$ cat src/rtl/fxp_mac_stream.sv
// Pipelined signed fixed-point multiply-accumulate over valid/ready packets.
// One rounded, saturated result is produced for each in_last-delimited packet.
module fxp_mac_stream #(
    parameter int DATA_WIDTH = 16,
    parameter int FIXED_PNT  = 8,
    parameter int GUARD      = 8
) (
    input  logic                  clk,
    input  logic                  rst,
    input  logic                  in_valid,
    output logic                  in_ready,
    input  logic                  in_last,
    input  logic [DATA_WIDTH-1:0] num1,
    input  logic [DATA_WIDTH-1:0] num2,
    output logic                  out_valid,
    input  logic                  out_ready,
    output logic [DATA_WIDTH-1:0] result,
    output logic                  overflow,
    output logic                  underflow
);

    localparam int PW    = 2 * DATA_WIDTH;
    localparam int ACC_W = PW + GUARD;

    logic                    w_adv;
    logic                    w_accept;
    logic                    w_step;
    logic                    w_load;
    logic signed [PW-1:0]    w_prod;
    logic signed [ACC_W-1:0] w_p1_ext;
    logic signed [ACC_W-1:0] w_acc_base;
    logic signed [ACC_W-1:0] w_acc_next;
    logic signed [ACC_W:0]   w_round;
    logic [ACC_W:DATA_WIDTH-1] w_upper;
    logic                    w_ovf;
    logic                    w_unf;
    logic [DATA_WIDTH-1:0]   w_sat;

    logic signed [PW-1:0]    r_p1;
    logic                    r_v1;
    logic                    r_l1;
    logic signed [ACC_W-1:0] r_acc;
    logic                    r_first;
    logic                    r_out_valid;
    logic [DATA_WIDTH-1:0]   r_result;
    logic                    r_ovf;
    logic                    r_unf;

    // The whole pipeline moves in lockstep; a held result freezes every stage.
    assign w_adv    = ~r_out_valid | out_ready;
    assign w_accept = in_valid & w_adv;
    assign w_step   = w_adv & r_v1;
    assign w_load   = w_step & r_l1;

    assign w_prod     = $signed(num1) * $signed(num2);
    assign w_p1_ext   = ACC_W'(r_p1);
    assign w_acc_base = r_first ? '0 : r_acc;
    assign w_acc_next = w_acc_base + w_p1_ext;

    generate
        if (FIXED_PNT > 0) begin : g_round
            localparam logic [ACC_W:0] HALF =
                (ACC_W+1)'(1) << (FIXED_PNT - 1);
            logic [ACC_W:0] w_wide;
            assign w_wide  = {w_acc_next[ACC_W-1], w_acc_next} + HALF;
            assign w_round = $signed(w_wide) >>> FIXED_PNT;
        end else begin : g_noround
            assign w_round = {w_acc_next[ACC_W-1], w_acc_next};
        end
    endgenerate

    // In range iff every bit from the result sign upward matches.
    assign w_upper = w_round[ACC_W:DATA_WIDTH-1];
    assign w_ovf   = ~w_round[ACC_W] & (|w_upper);
    assign w_unf   =  w_round[ACC_W] & ~(&w_upper);

    always_comb begin
        w_sat = w_round[DATA_WIDTH-1:0];
        if (w_ovf) begin
            w_sat = {1'b0, {(DATA_WIDTH-1){1'b1}}};
        end else if (w_unf) begin
            w_sat = {1'b1, {(DATA_WIDTH-1){1'b0}}};
        end
    end

    always_ff @(posedge clk or posedge rst) begin
        if (rst) begin
            r_p1 <= '0;
            r_v1 <= 1'b0;
            r_l1 <= 1'b0;
        end else if (w_adv) begin
            r_v1 <= w_accept;
            if (w_accept) begin
                r_p1 <= w_prod;
                r_l1 <= in_last;
            end
        end
    end

    always_ff @(posedge clk or posedge rst) begin
        if (rst) begin
            r_acc   <= '0;
            r_first <= 1'b1;
        end else if (w_step) begin
            r_acc   <= w_acc_next;
            r_first <= r_l1;
        end
    end

    always_ff @(posedge clk or posedge rst) begin
        if (rst) begin
            r_out_valid <= 1'b0;
            r_result    <= '0;
            r_ovf       <= 1'b0;
            r_unf       <= 1'b0;
        end else if (w_load) begin
            r_out_valid <= 1'b1;
            r_result    <= w_sat;
            r_ovf       <= w_ovf;
            r_unf       <= w_unf;
        end else if (r_out_valid & out_ready) begin
            r_out_valid <= 1'b0;
        end
    end

    assign in_ready  = w_adv;
    assign out_valid = r_out_valid;
    assign result    = r_result;
    assign overflow  = r_ovf;
    assign underflow = r_unf;

endmodule

$ cat config.mk
export PLATFORM = ihp-sg13g2
export DESIGN_NAME = fxp_mac_stream
export DESIGN_NICKNAME = d
export VERILOG_FILES = /design/src/rtl/fxp_mac_stream.sv
export SDC_FILE = /design/constraint.sdc
export NUM_CORES = 1
export LEC_CHECK = 0
export BUFFER_PORTS_ARGS = -buffer_cell sg13g2_buf_2
export CORE_MARGIN = 25
export CORE_UTILIZATION = 55
export DETAILED_ROUTE_END_ITERATION = 6
export GPL_TIMING_DRIVEN = 0
export HOLD_SLACK_MARGIN = 0.03
export PLACE_DENSITY_LB_ADDON = 0.2
export SLEW_MARGIN = 20
export SYNTH_ARGS = -nofsm -noshare
export SYNTH_HDL_FRONTEND = slang
export SYNTH_SLANG_ARGS = --single-unit
$ cat constraint.sdc
create_clock -name clk -period 4.7 [get_ports clk]
set_input_delay 0.705 -clock clk [delete_from_list [all_inputs] [get_ports clk]]
set_output_delay 0.705 -clock clk [all_outputs]
set_load 0.1 [all_outputs]
Yosys cells after proc, flatten, opt, wreduce, memory -nomap -nowiden --
Index checks and enable logic that the tools add are counted.
Operators by class: multiply operators 1, bitwise gates (word level) 10, mux-type cells 5, add/subtract/negate cells 2, reductions and logical operators 4
Operators with widths (count):
- 40-bit by 9-bit adder with 41-bit output (second input constant) | 1
- 40-bit by 32-bit adder with 40-bit output | 1
- 40-bit two-way mux | 1
- 16-bit by 16-bit multiplier with 32-bit output | 1
- 16-bit two-way mux | 2
- 18-bit AND reduction | 1
- 18-bit OR reduction | 1
- 1-bit AND | 6
- 1-bit inverter | 3
- 1-bit two-way mux | 2
- 2-bit AND reduction | 1
- 2-bit nonzero test | 1
- 1-bit OR | 1
Word-level totals: input port bits 37, register bits after elaboration 94, output and inout bits 20, logic and storage cells 31

Logic depth before layout (Yosys ltp) --
Gate-level depths: netlist (run 1).
depth in word-level cells 8, depth in mapped cells 36, mapped depth without buffers 28

Worst setup path before layout (run 1) --
No wires, ideal clock.
kind input port to flip-flop, from input num2[1], to register r_p1[28], stages 36, arrival time 4.294 ns, slack 0.278 ns, buffers on the path 8, cells stage by stage buf_4 -> buf_8 -> buf_8 -> buf_2 -> nand4_1 -> o21ai_1 -> buf_1 -> nand2_1 -> xnor2_1 -> nand2_1 -> xor2_1 -> buf_1 -> xnor2_1 -> xnor2_1 -> or2_1 -> a21oi_2 -> a221oi_1 -> a21oi_2 -> nor3_1 -> o21ai_1 -> buf_4 -> a221oi_1 -> buf_2 -> a21oi_2 -> o21ai_1 -> nand3_1 -> a21oi_2 -> o21ai_1 -> a21oi_2 -> o21ai_1 -> a221oi_1 -> o21ai_1 -> a21oi_2 -> nor2_2 -> xnor2_1 -> o21ai_1
On the way: cells in the longest elaborated chain, start to end 1
RTL lines:
- from (decl) | line 14 | input logic [DATA_WIDTH-1:0] num2,
- 16-bit by 16-bit multiplier with 32-bit output | line 55 | assign w_prod = $signed(num1) * $signed(num2);
- to (signal assigned) | line 94 | r_p1 <= w_prod;
- to (decl) | line 39 | logic signed [PW-1:0] r_p1;
Every way passes these cells. A chain may end at the register's enable or synchronous reset.

Final worst setup path (run 1) --
from input num2[9], to register r_p1[31]
Same word-level chain as after synthesis.

==> results.toml, run 1 <==
[run_status]
violations = "fanout limit, setup timing"
status = "finished, violations left"

[setup_path]
cp_common_cell = "o21ai_1"
worstPathMaxFanout = 8
critical-path-max-stage-delay_ps = 250
reg2reg_slack_ps = 210
r2r_start = "r_acc[1]"
cp-startpoint = "num2[9]"
slowest_stage = "a221oi_1"
worstPathArrival_ps = 4920
cp-end-kind = "register"
crit_type = "in -> reg"
cp.required_ps = 4870
startpoint_type = "input pin"

[timing]
fin_ws_ps = -57.3
final.period_utilization_pct = 101
finalCriticalPeriod_ps = 4760
worst_pin_slew_ps = 351
slew_headroom_pct = 86.0
fin_skew_ps = 9.53
drv_fanout = 1
timing.fmax_ghz = 0.210
hold_violations = 0
finalSetupTns_ps = -85.7
holdWs_ps = 287
rsz0062_at_grt = "true"
setup_viol = 3
maxSlewViolCount = 0

[layout]
seq_area_um2 = 4610
layout.nets = 3779
final_common_cell = "nand2_1"
fillers = 3504
drive_gt1_share_pct = 10.2
syn_to_final_growth_pct = 16.3
n_antenna_cell = 0
multi_input_area_um2 = 28500
layout_common_cells = "nand2_1, buf_1, xnor2_1"
layout.cells.non_filler = 3742
utilization_pct = 65.2

[power_and_ir_drop]
p_comb_share_pct = 81.4
ir_worst_vdd_mv = 33.9
powerDensity_nw_per_um2 = 320
p_leak_nw = 1680
seq_power_share_pct = 13.0
p_sw_share_pct = 47.6
p_int_mw = 7.09
pwr-share-clk_pct = 5.6
switching_power_mw = 6.45

[cts]
clockRootBuffer = "buf_8"
clockBufferDepth = 2
cts_tree = "built"
htree_levels = 4
clk_latency_ps = 300
clock-sinks = 94
ctsHoldBuffers = 0
cts_buffers = 17
clkTransAtPathRegs_ps = 30

[global_route]
track_usage_pct = 12.3
grt-ovfl-total = 0
grt_pass1_vias = 21646
grt_pass1_wl_um = 140000
grt_start_max_net_pins = 17
grt_antenna_before_repair = 0

[min_path]
hp-class = "reg -> reg"
hp-start = "r_acc[0]"

[detailed_routing]
wl_um = 95000
postRouteAntennaNets = 0
top_layer = "Metal5"
wl_metal4_um = 11400
via_per_inst = 6.45
drt_iter0_drc = 2109
wl_metal3_um = 38200
via_count = 24146
drt-pass1-iter-count = 5
wl_metal2_um = 45200
drt-wirelength-per-cell_um = 25.4
drc = 0

[die]
placementRows = 67
n_tap_cell = 0
die_w_um = 307
coreArea_um2 = 65000
die_y_um = 307
start_util_pct = 56.0
die_area_um2 = 94500
ios = 57

[placed_design]
dp_hpwl_um = 75300
dp.cells = 3473
io_buffer_count = 31
globalplace.congestion = 0.520

[logic_synthesis]
syn_nets = 3308
synth_flop_cell = "dfrbpq_1"
synth_area_um2 = 36400
ys_seq_area_share_pct = 12.6
ys_warn_count = 1
netlist_instances = 3271
synth_area_per_cell_um2 = 11.1
ys_ff_latch = 94
ys_types = 34

[flow_run]
maxCapViolCount = 0
[synth_stat cells (17+ instances only)]
cell type | n | area (um2)
nand2_1 | 537 | 3900
xnor2_1 | 459 | 6660
o21ai_1 | 362 | 3280
buf_1 | 221 | 1600
nor2_1 | 220 | 1600
a21oi_1 | 202 | 1830
xor2_1 | 152 | 2210
inv_1 | 109 | 593
dfrbpq_1 | 94 | 4600
and2_1 | 92 | 835
nand2b_1 | 86 | 780
a22oi_1 | 80 | 868
or2_1 | 78 | 708
a21o_1 | 77 | 978
nand4_1 | 66 | 719
nand3_1 | 62 | 562
buf_2 | 58 | 526
nor2b_1 | 56 | 508
nor3_1 | 44 | 399
buf_4 | 39 | 566
mux2_1 | 39 | 708
a221oi_1 | 31 | 450
and3_1 | 19 | 241
or3_1 | 17 | 216
[state kept, by name (all words and copies together) (netlist names)]
register   cells
r_l1           1
r_v1           1
out_valid      1
r_first        1
result        16
r_p1          32
r_acc         40
underflow      1
overflow       1
[per-stage QoR]
step | area, um2 | total power [mW] | setup WS, ps
floorplan | 36400 | 9.49 | 278
global placement | 36700 | 10.7 | -503
detailed placement | 38000 | 11.2 | -1110
CTS | 40100 | 12.6 | -40.1
global route | 42400 | 14.7 | -369
finish | 42400 | 13.5 | -57.3
[area by class of cell]
cell class | count | area share (%)
clock buffers | 17 | 1.77
plain buffers | 327 | 8.05
flip-flops and latches | 94 | 10.9
multi-input cells | 2735 | 67.2
clock inverters | 2 | 0.0257
repair buffers | 458 | 10.6
inverters | 109 | 1.43
[logic make-up (layout without fill, tap and decap cells)]
kind of cell | Yosys count | in the layout | share of synthesized area [%]
simple gates | 1324 | 1324 | 30.3
compound gates | 761 | 761 | 20.7
xor+xnor | 611 | 611 | 24.3
buf+inv | 442 | 913 | 10.1
flops | 94 | 94 | 12.6
mux | 39 | 39 | 1.94
[repair_timing]
action,4_1_cts,5_1_grt
endpoints found under the setup margin,30,28
pin swaps,83,185
gates resized for setup,130,199
setup buffers,122,142
[critical path: cells and delay by family]
| kind | cells | cell delay, ps |
|---|---|---|
| xor gates and xnor gates | 6 | 970 |
| AOI/OAI and AO/OA | 17 | 1740 |
| and+or+nand+nor | 5 | 650 |
| buffers and inverters | 8 | 850 |
[per-layer routing]
layer	vias to the layer above	track usage (%)
Metal1	11773	-
Metal2	10866	30.6
Metal3	1470	18.3
Metal4	37	1.91
Metal5	-	0
[worst paths after layout]
path / end / cells after the start
max: r_p1[31] / 36
min: r_acc[0] / 2
max reg2reg: result[0] / 38
min reg2reg: r_acc[0] / 2
max in group asynchronous: result[12] / 6
min in group asynchronous: r_p1[1] / 4
[power by group through the flow]
stage | combinational [mW] | clock (mW) | sequential (mW)
6_report | 11.0 | 0.758 | 1.76
5_1_grt | 12.1 | 0.793 | 1.78
4_1_cts | 10.1 | 0.763 | 1.75
3_5_place_dp | 9.39 | 0 | 1.76
3_3_place_gp | 8.98 | 0 | 1.76
2_1_floorplan | 7.51 | 0 | 1.98
Note: power is estimated with default switching activity, not from simulation.
==> inputs of run 2 (changes only) <==
==> constraint.sdc (replaced) <==
create_clock -name clk -period 4.7 [get_ports clk]
set_input_delay 0.47 -clock clk [delete_from_list [all_inputs] [get_ports clk]]
set_output_delay 0.47 -clock clk [all_outputs]
set_load 0.1 [all_outputs]
==> results.toml, run 2 (synthesis results as in run 1) <==
[run_status]
status = "finished, violations left"
violations = "fanout limit"

[timing]
final.period_utilization_pct = 96.4
slew_headroom_pct = 87.0
setup_viol = 0
drv_fanout = 1
timing.fmax_ghz = 0.221
holdWs_ps = 287
hold_violations = 0
worst_pin_slew_ps = 325
finalCriticalPeriod_ps = 4530
fin_skew_ps = 8.69
maxSlewViolCount = 0
rsz0062_at_grt = "true"

[detailed_routing]
via_count = 24099
postRouteAntennaNets = 0
wl_um = 94500
via_per_inst = 6.47
drt-wirelength-per-cell_um = 25.4
drc = 0
drt-pass1-iter-count = 5
drt_iter0_drc = 2074

[min_path]
hp-class = "reg -> reg"
hold_path_depth = 2

[setup_path]
cp-end-kind = "register"
worstPathArrival_ps = 4700
critical-path-max-stage-delay_ps = 240
startpoint_type = "input pin"
rr_worst_depth = 34
worstPathMaxFanout = 8
crit_type = "in -> reg"
cp_common_cell = "o21ai_1"
slowest_stage = "nor2b_1"
cp.required_ps = 4870

[layout]
syn_to_final_growth_pct = 15.7
fin_area_um2 = 42200
fillers = 3513
top_register = "r_acc"
multi_input_area_um2 = 28500
n_antenna_cell = 0
seq_area_um2 = 4610
layout.nets = 3759
drive_gt1_share_pct = 10.0
layout_common_cells = "nand2_1, buf_1, xnor2_1"
final_common_cell = "nand2_1"
largest_reg_flops = 40

[power_and_ir_drop]
p_leak_nw = 1690
powerDensity_nw_per_um2 = 314
ir_worst_vdd_mv = 28.5

[global_route]
grt_pass1_vias = 21443
grt_antenna_before_repair = 0
grt-ovfl-total = 0
grt_start_max_net_pins = 17
grt_pass1_wl_um = 139000
track_usage_pct = 12.2

[cts]
cts_buffers = 17
htree_levels = 4
clkTransAtPathRegs_ps = 30
clockRootBuffer = "buf_8"
clockBufferDepth = 2
clk_latency_ps = 300
cts_tree = "built"
ctsHoldBuffers = 0
clock-sinks = 94

[die]
coreArea_um2 = 65000
ios = 57
start_util_pct = 56.0
die_area_um2 = 94500
die_y_um = 307
n_tap_cell = 0
die_w_um = 307
placementRows = 67

[placed_design]
io_buffer_count = 31
place_area_um2 = 38000
globalplace.congestion = 0.520
dp_hpwl_um = 75300

[flow_run]
maxCapViolCount = 0
[run 2: cell types whose count changed in the layout (fill, tap and decap cells not counted), sizes merged]
cell / before / now
buf: 802 / 782
[run 2: final cells by class]
cell class,instances,share of cell area [%]
clock inverters,2,0.0258
flip-flops and latches,94,10.9
clock buffers,17,1.78
repair buffers,439,10.1
plain buffers,326,8.23
multi-input cells,2735,67.5
inverters,109,1.44
[run 2: per-layer routing]
layer / up-vias / global-route usage (%) / part of all wire [%] / wire length, um
Metal1: 11739 / - / - / -
Metal2: 10778 / 30.4 / 47 / 44600
Metal5: - / 0 / 0.46 / 437
Metal4: 52 / 1.61 / 12 / 11500
Metal3: 1530 / 18.2 / 40 / 38000
[run 2: final timing paths]
check / from / end / slack (ps)
min reg2reg: r_acc[0] / r_acc[0] / 290
max in group asynchronous: rst / result[12] / 3410
max reg2reg: r_acc[1] / result[0] / 230
min in group asynchronous: rst / r_p1[2] / 700
max: num2[6] / r_p1[28] / 170
min: r_acc[0] / r_acc[0] / 290
[run 2: repair_timing]
action	4_1_cts	5_1_grt
setup buffers	76	164
pin swaps	48	175
gates resized for setup	68	244
setup endpoints to repair	28	28
hold endpoints to repair	0	0
[run 2: stage by stage]
stage / TNS (ps) / instances / power [mW] / setup slack, ps / util (%)
after floorplan: 0 / 3271 / 9.49 / 513 / -
after global placement: -848 / 3302 / 10.7 / -268 / 56.4
after global routing: -660 / 3722 / 14.4 / -160 / 64.8
after CTS: 0 / 3568 / 12.4 / 8.29 / 60.7
final: 0 / 3722 / 13.2 / 168 / 64.8
after detailed placement: -14730 / 3473 / 11.2 / -871 / 58.4
[run 2: power by group]
part / internal (mW) / switching [mW] / total, mW
registers: 1.68 / 0.0766 / 1.75
logic: 4.71 / 6.02 / 10.7
clock network: 0.510 / 0.246 / 0.758
[run 2: critical path: cells and delay by family]
family	cells	cell delay, ps
AO/OA/AOI/OAI	13	1360
AND/OR/NAND/NOR	11	1390
XOR/XNOR	3	450
buffers and inverters	9	1010
==> inputs of run 3 (changes only) <==
- ABC_AREA: unset -> 1
==> results.toml, run 3 <==
[cts]
cts_buffers = 17
ctsHoldBuffers = 0
clk_latency_ps = 300
cts_tree = "built"
htree_levels = 4
ctsResizeCount = 0
post-cts-setup-buffers = 0
clockBufferDepth = 2
clock-sinks = 94
clockRootBuffer = "buf_8"
clkTransAtPathRegs_ps = 30

[logic_synthesis]
netlist_instances = 2900
ys_ff_latch = 94
synthTopCellsByCount = "nand2_1, inv_1, xnor2_1, nor2_1, a21oi_1"
ys_warn_count = 1
synth_area_um2 = 31500
ys_types = 35
ys_seq_area_share_pct = 14.6
synth_top_area_share_pct = 14.9
syn_nets = 2937
yosysMostFrequentCell = "nand2_1"
synthTopCellsByArea = "xnor2_1, dfrbpq_1, nand2_1, xor2_1, a21oi_1"
synth_area_per_cell_um2 = 10.9
synth.largest_area_cell = "xnor2_1"
synth_flop_cell = "dfrbpq_1"

[timing]
finalCriticalPeriod_ps = 4280
fin_ws_ps = 417
maxSlewViolCount = 0
timing.fmax_ghz = 0.233
setup_viol = 0
rsz0062_at_grt = "false"
drv_fanout = 1
worst_pin_slew_ps = 303
hold_violations = 0
final.period_utilization_pct = 91.1
finalSetupTns_ps = 0
fin_skew_ps = 6.38
slew_headroom_pct = 87.9

[setup_path]
cp-end-kind = "register"
crit_family = "simple AND/OR/NAND/NOR gates"
crit_buf_inv = 4
worstPathArrival_ps = 4450
rr_worst_depth = 43
reg2reg_slack_ps = 420
r2r_start = "r_first"
startpoint_type = "register"
r2r_end = "result[6]"
cp_common_cell = "nand2_1"
critical-path-max-stage-delay_ps = 230
worstPathMaxFanout = 8
crit_type = "reg -> reg"
crit_end = "result[6]"
cp-startpoint = "r_first"
crit_cells = 43
slowest_stage = "buf_1"
cp.required_ps = 4870

[global_route]
grt_start_max_net_pins = 17
grt_pass1_wl_um = 98300
grt_antenna_before_repair = 0
track_usage_pct = 9.33
grt_pass1_vias = 16911
grt-ovfl-total = 0

[run_status]
status = "finished, violations left"
violations = "fanout limit"

[placed_design]
io_buffer_count = 24
dp_hpwl_um = 52700
pre_cts_slack_ps = 214
globalplace.congestion = 0.492

[layout]
n_antenna_cell = 0
layout.nets = 3066
top_register = "r_acc"
layout_common_cells = "nand2_1, inv_1, xnor2_1"
largest_reg_flops = 40
syn_to_final_growth_pct = 5.08
final_common_cell = "nand2_1"
drive_gt1_share_pct = 7.49

[detailed_routing]
drc = 0
postRouteAntennaNets = 0
drt-wirelength-per-cell_um = 20.0
drt-pass1-iter-count = 5
wl_um = 60600
drt_iter0_drc = 990
via_count = 17377
via_per_inst = 5.74

[die]
die_y_um = 289
ios = 57
coreArea_um2 = 55900
die_area_um2 = 83800
die_w_um = 289
placementRows = 62
n_tap_cell = 0
start_util_pct = 56.4

[min_path]
hp-class = "reg -> reg"

[flow_run]
maxCapViolCount = 0
[run 3: cell types whose count changed after synthesis, moves of 67 or more]
cell	delta
buf_1	-179
inv_1	+233
xor2_1	+84
xnor2_1	-136
or2_1	-73
a22oi_1	-67
o21ai_1	-275
nor2_1	+76
[run 3: layout make-up]
| cell class | count | area (um2) |
|---|---|---|
| Multi-Input combinational cell | 2340 | 23400 |
| Fill cell | 3318 | 22800 |
| Sequential cell | 94 | 4600 |
| Inverter | 350 | 1930 |
| Buffer | 116 | 1560 |
| Timing Repair Buffer | 110 | 842 |
| Clock buffer | 17 | 749 |
| Clock inverter | 2 | 10.9 |
[run 3: per-layer routing]
layer   vias up  GRT usage [%]  routed length, um
Metal1     9307              -                  -
Metal5        -              0                  0
Metal2     7640           22.6              31000
Metal3      430           15.2              26800
Metal4        0          0.287               2810
[run 3: worst min-delay path by stage]
stage	startpoint	endpoint	slack, ps	cells after the start
2_1_floorplan	r_v1	r_v1	280	2
3_3_place_gp	underflow	underflow	280	2
3_5_place_dp	underflow	underflow	280	2
4_1_cts	underflow	underflow	300	2
5_1_grt	r_acc[22]	r_acc[22]	320	2
6_report	underflow	underflow	300	2
[run 3: tightest hold or removal path, cell delays in order, from the launching register on]
cell	delay, ps
dfrbpq_1	180
nand2_1	40
o21ai_1	50
[run 3: stage by stage]
step,utilization [%],hold WS [ps],instance area [um2],cells
floorplan,-,279,31500,2900
global placement,56.8,276,31700,2924
detailed placement,57.9,285,32400,3010
CTS,59.2,299,33100,3029
global route,59.2,318,33100,3029
finish,59.2,301,33100,3029
[run 3: kinds of logic (layout without fill, tap and decap cells)]
kind of cell              after synthesis  after routing  synth area share, %
and+or+nand+nor                      1349           1349                 34.8
xor gates and xnor gates              559            559                 25.7
buffers and inverters                 466            595                 11.1
AOI/OAI and AO/OA                     425            425                 13.4
DFF                                    94             94                 14.6
muxes                                   7              7                0.403
Power of run 3 is not shown: default switching activity piles up to over one toggle a cycle in this logic, so the estimate is an artifact.
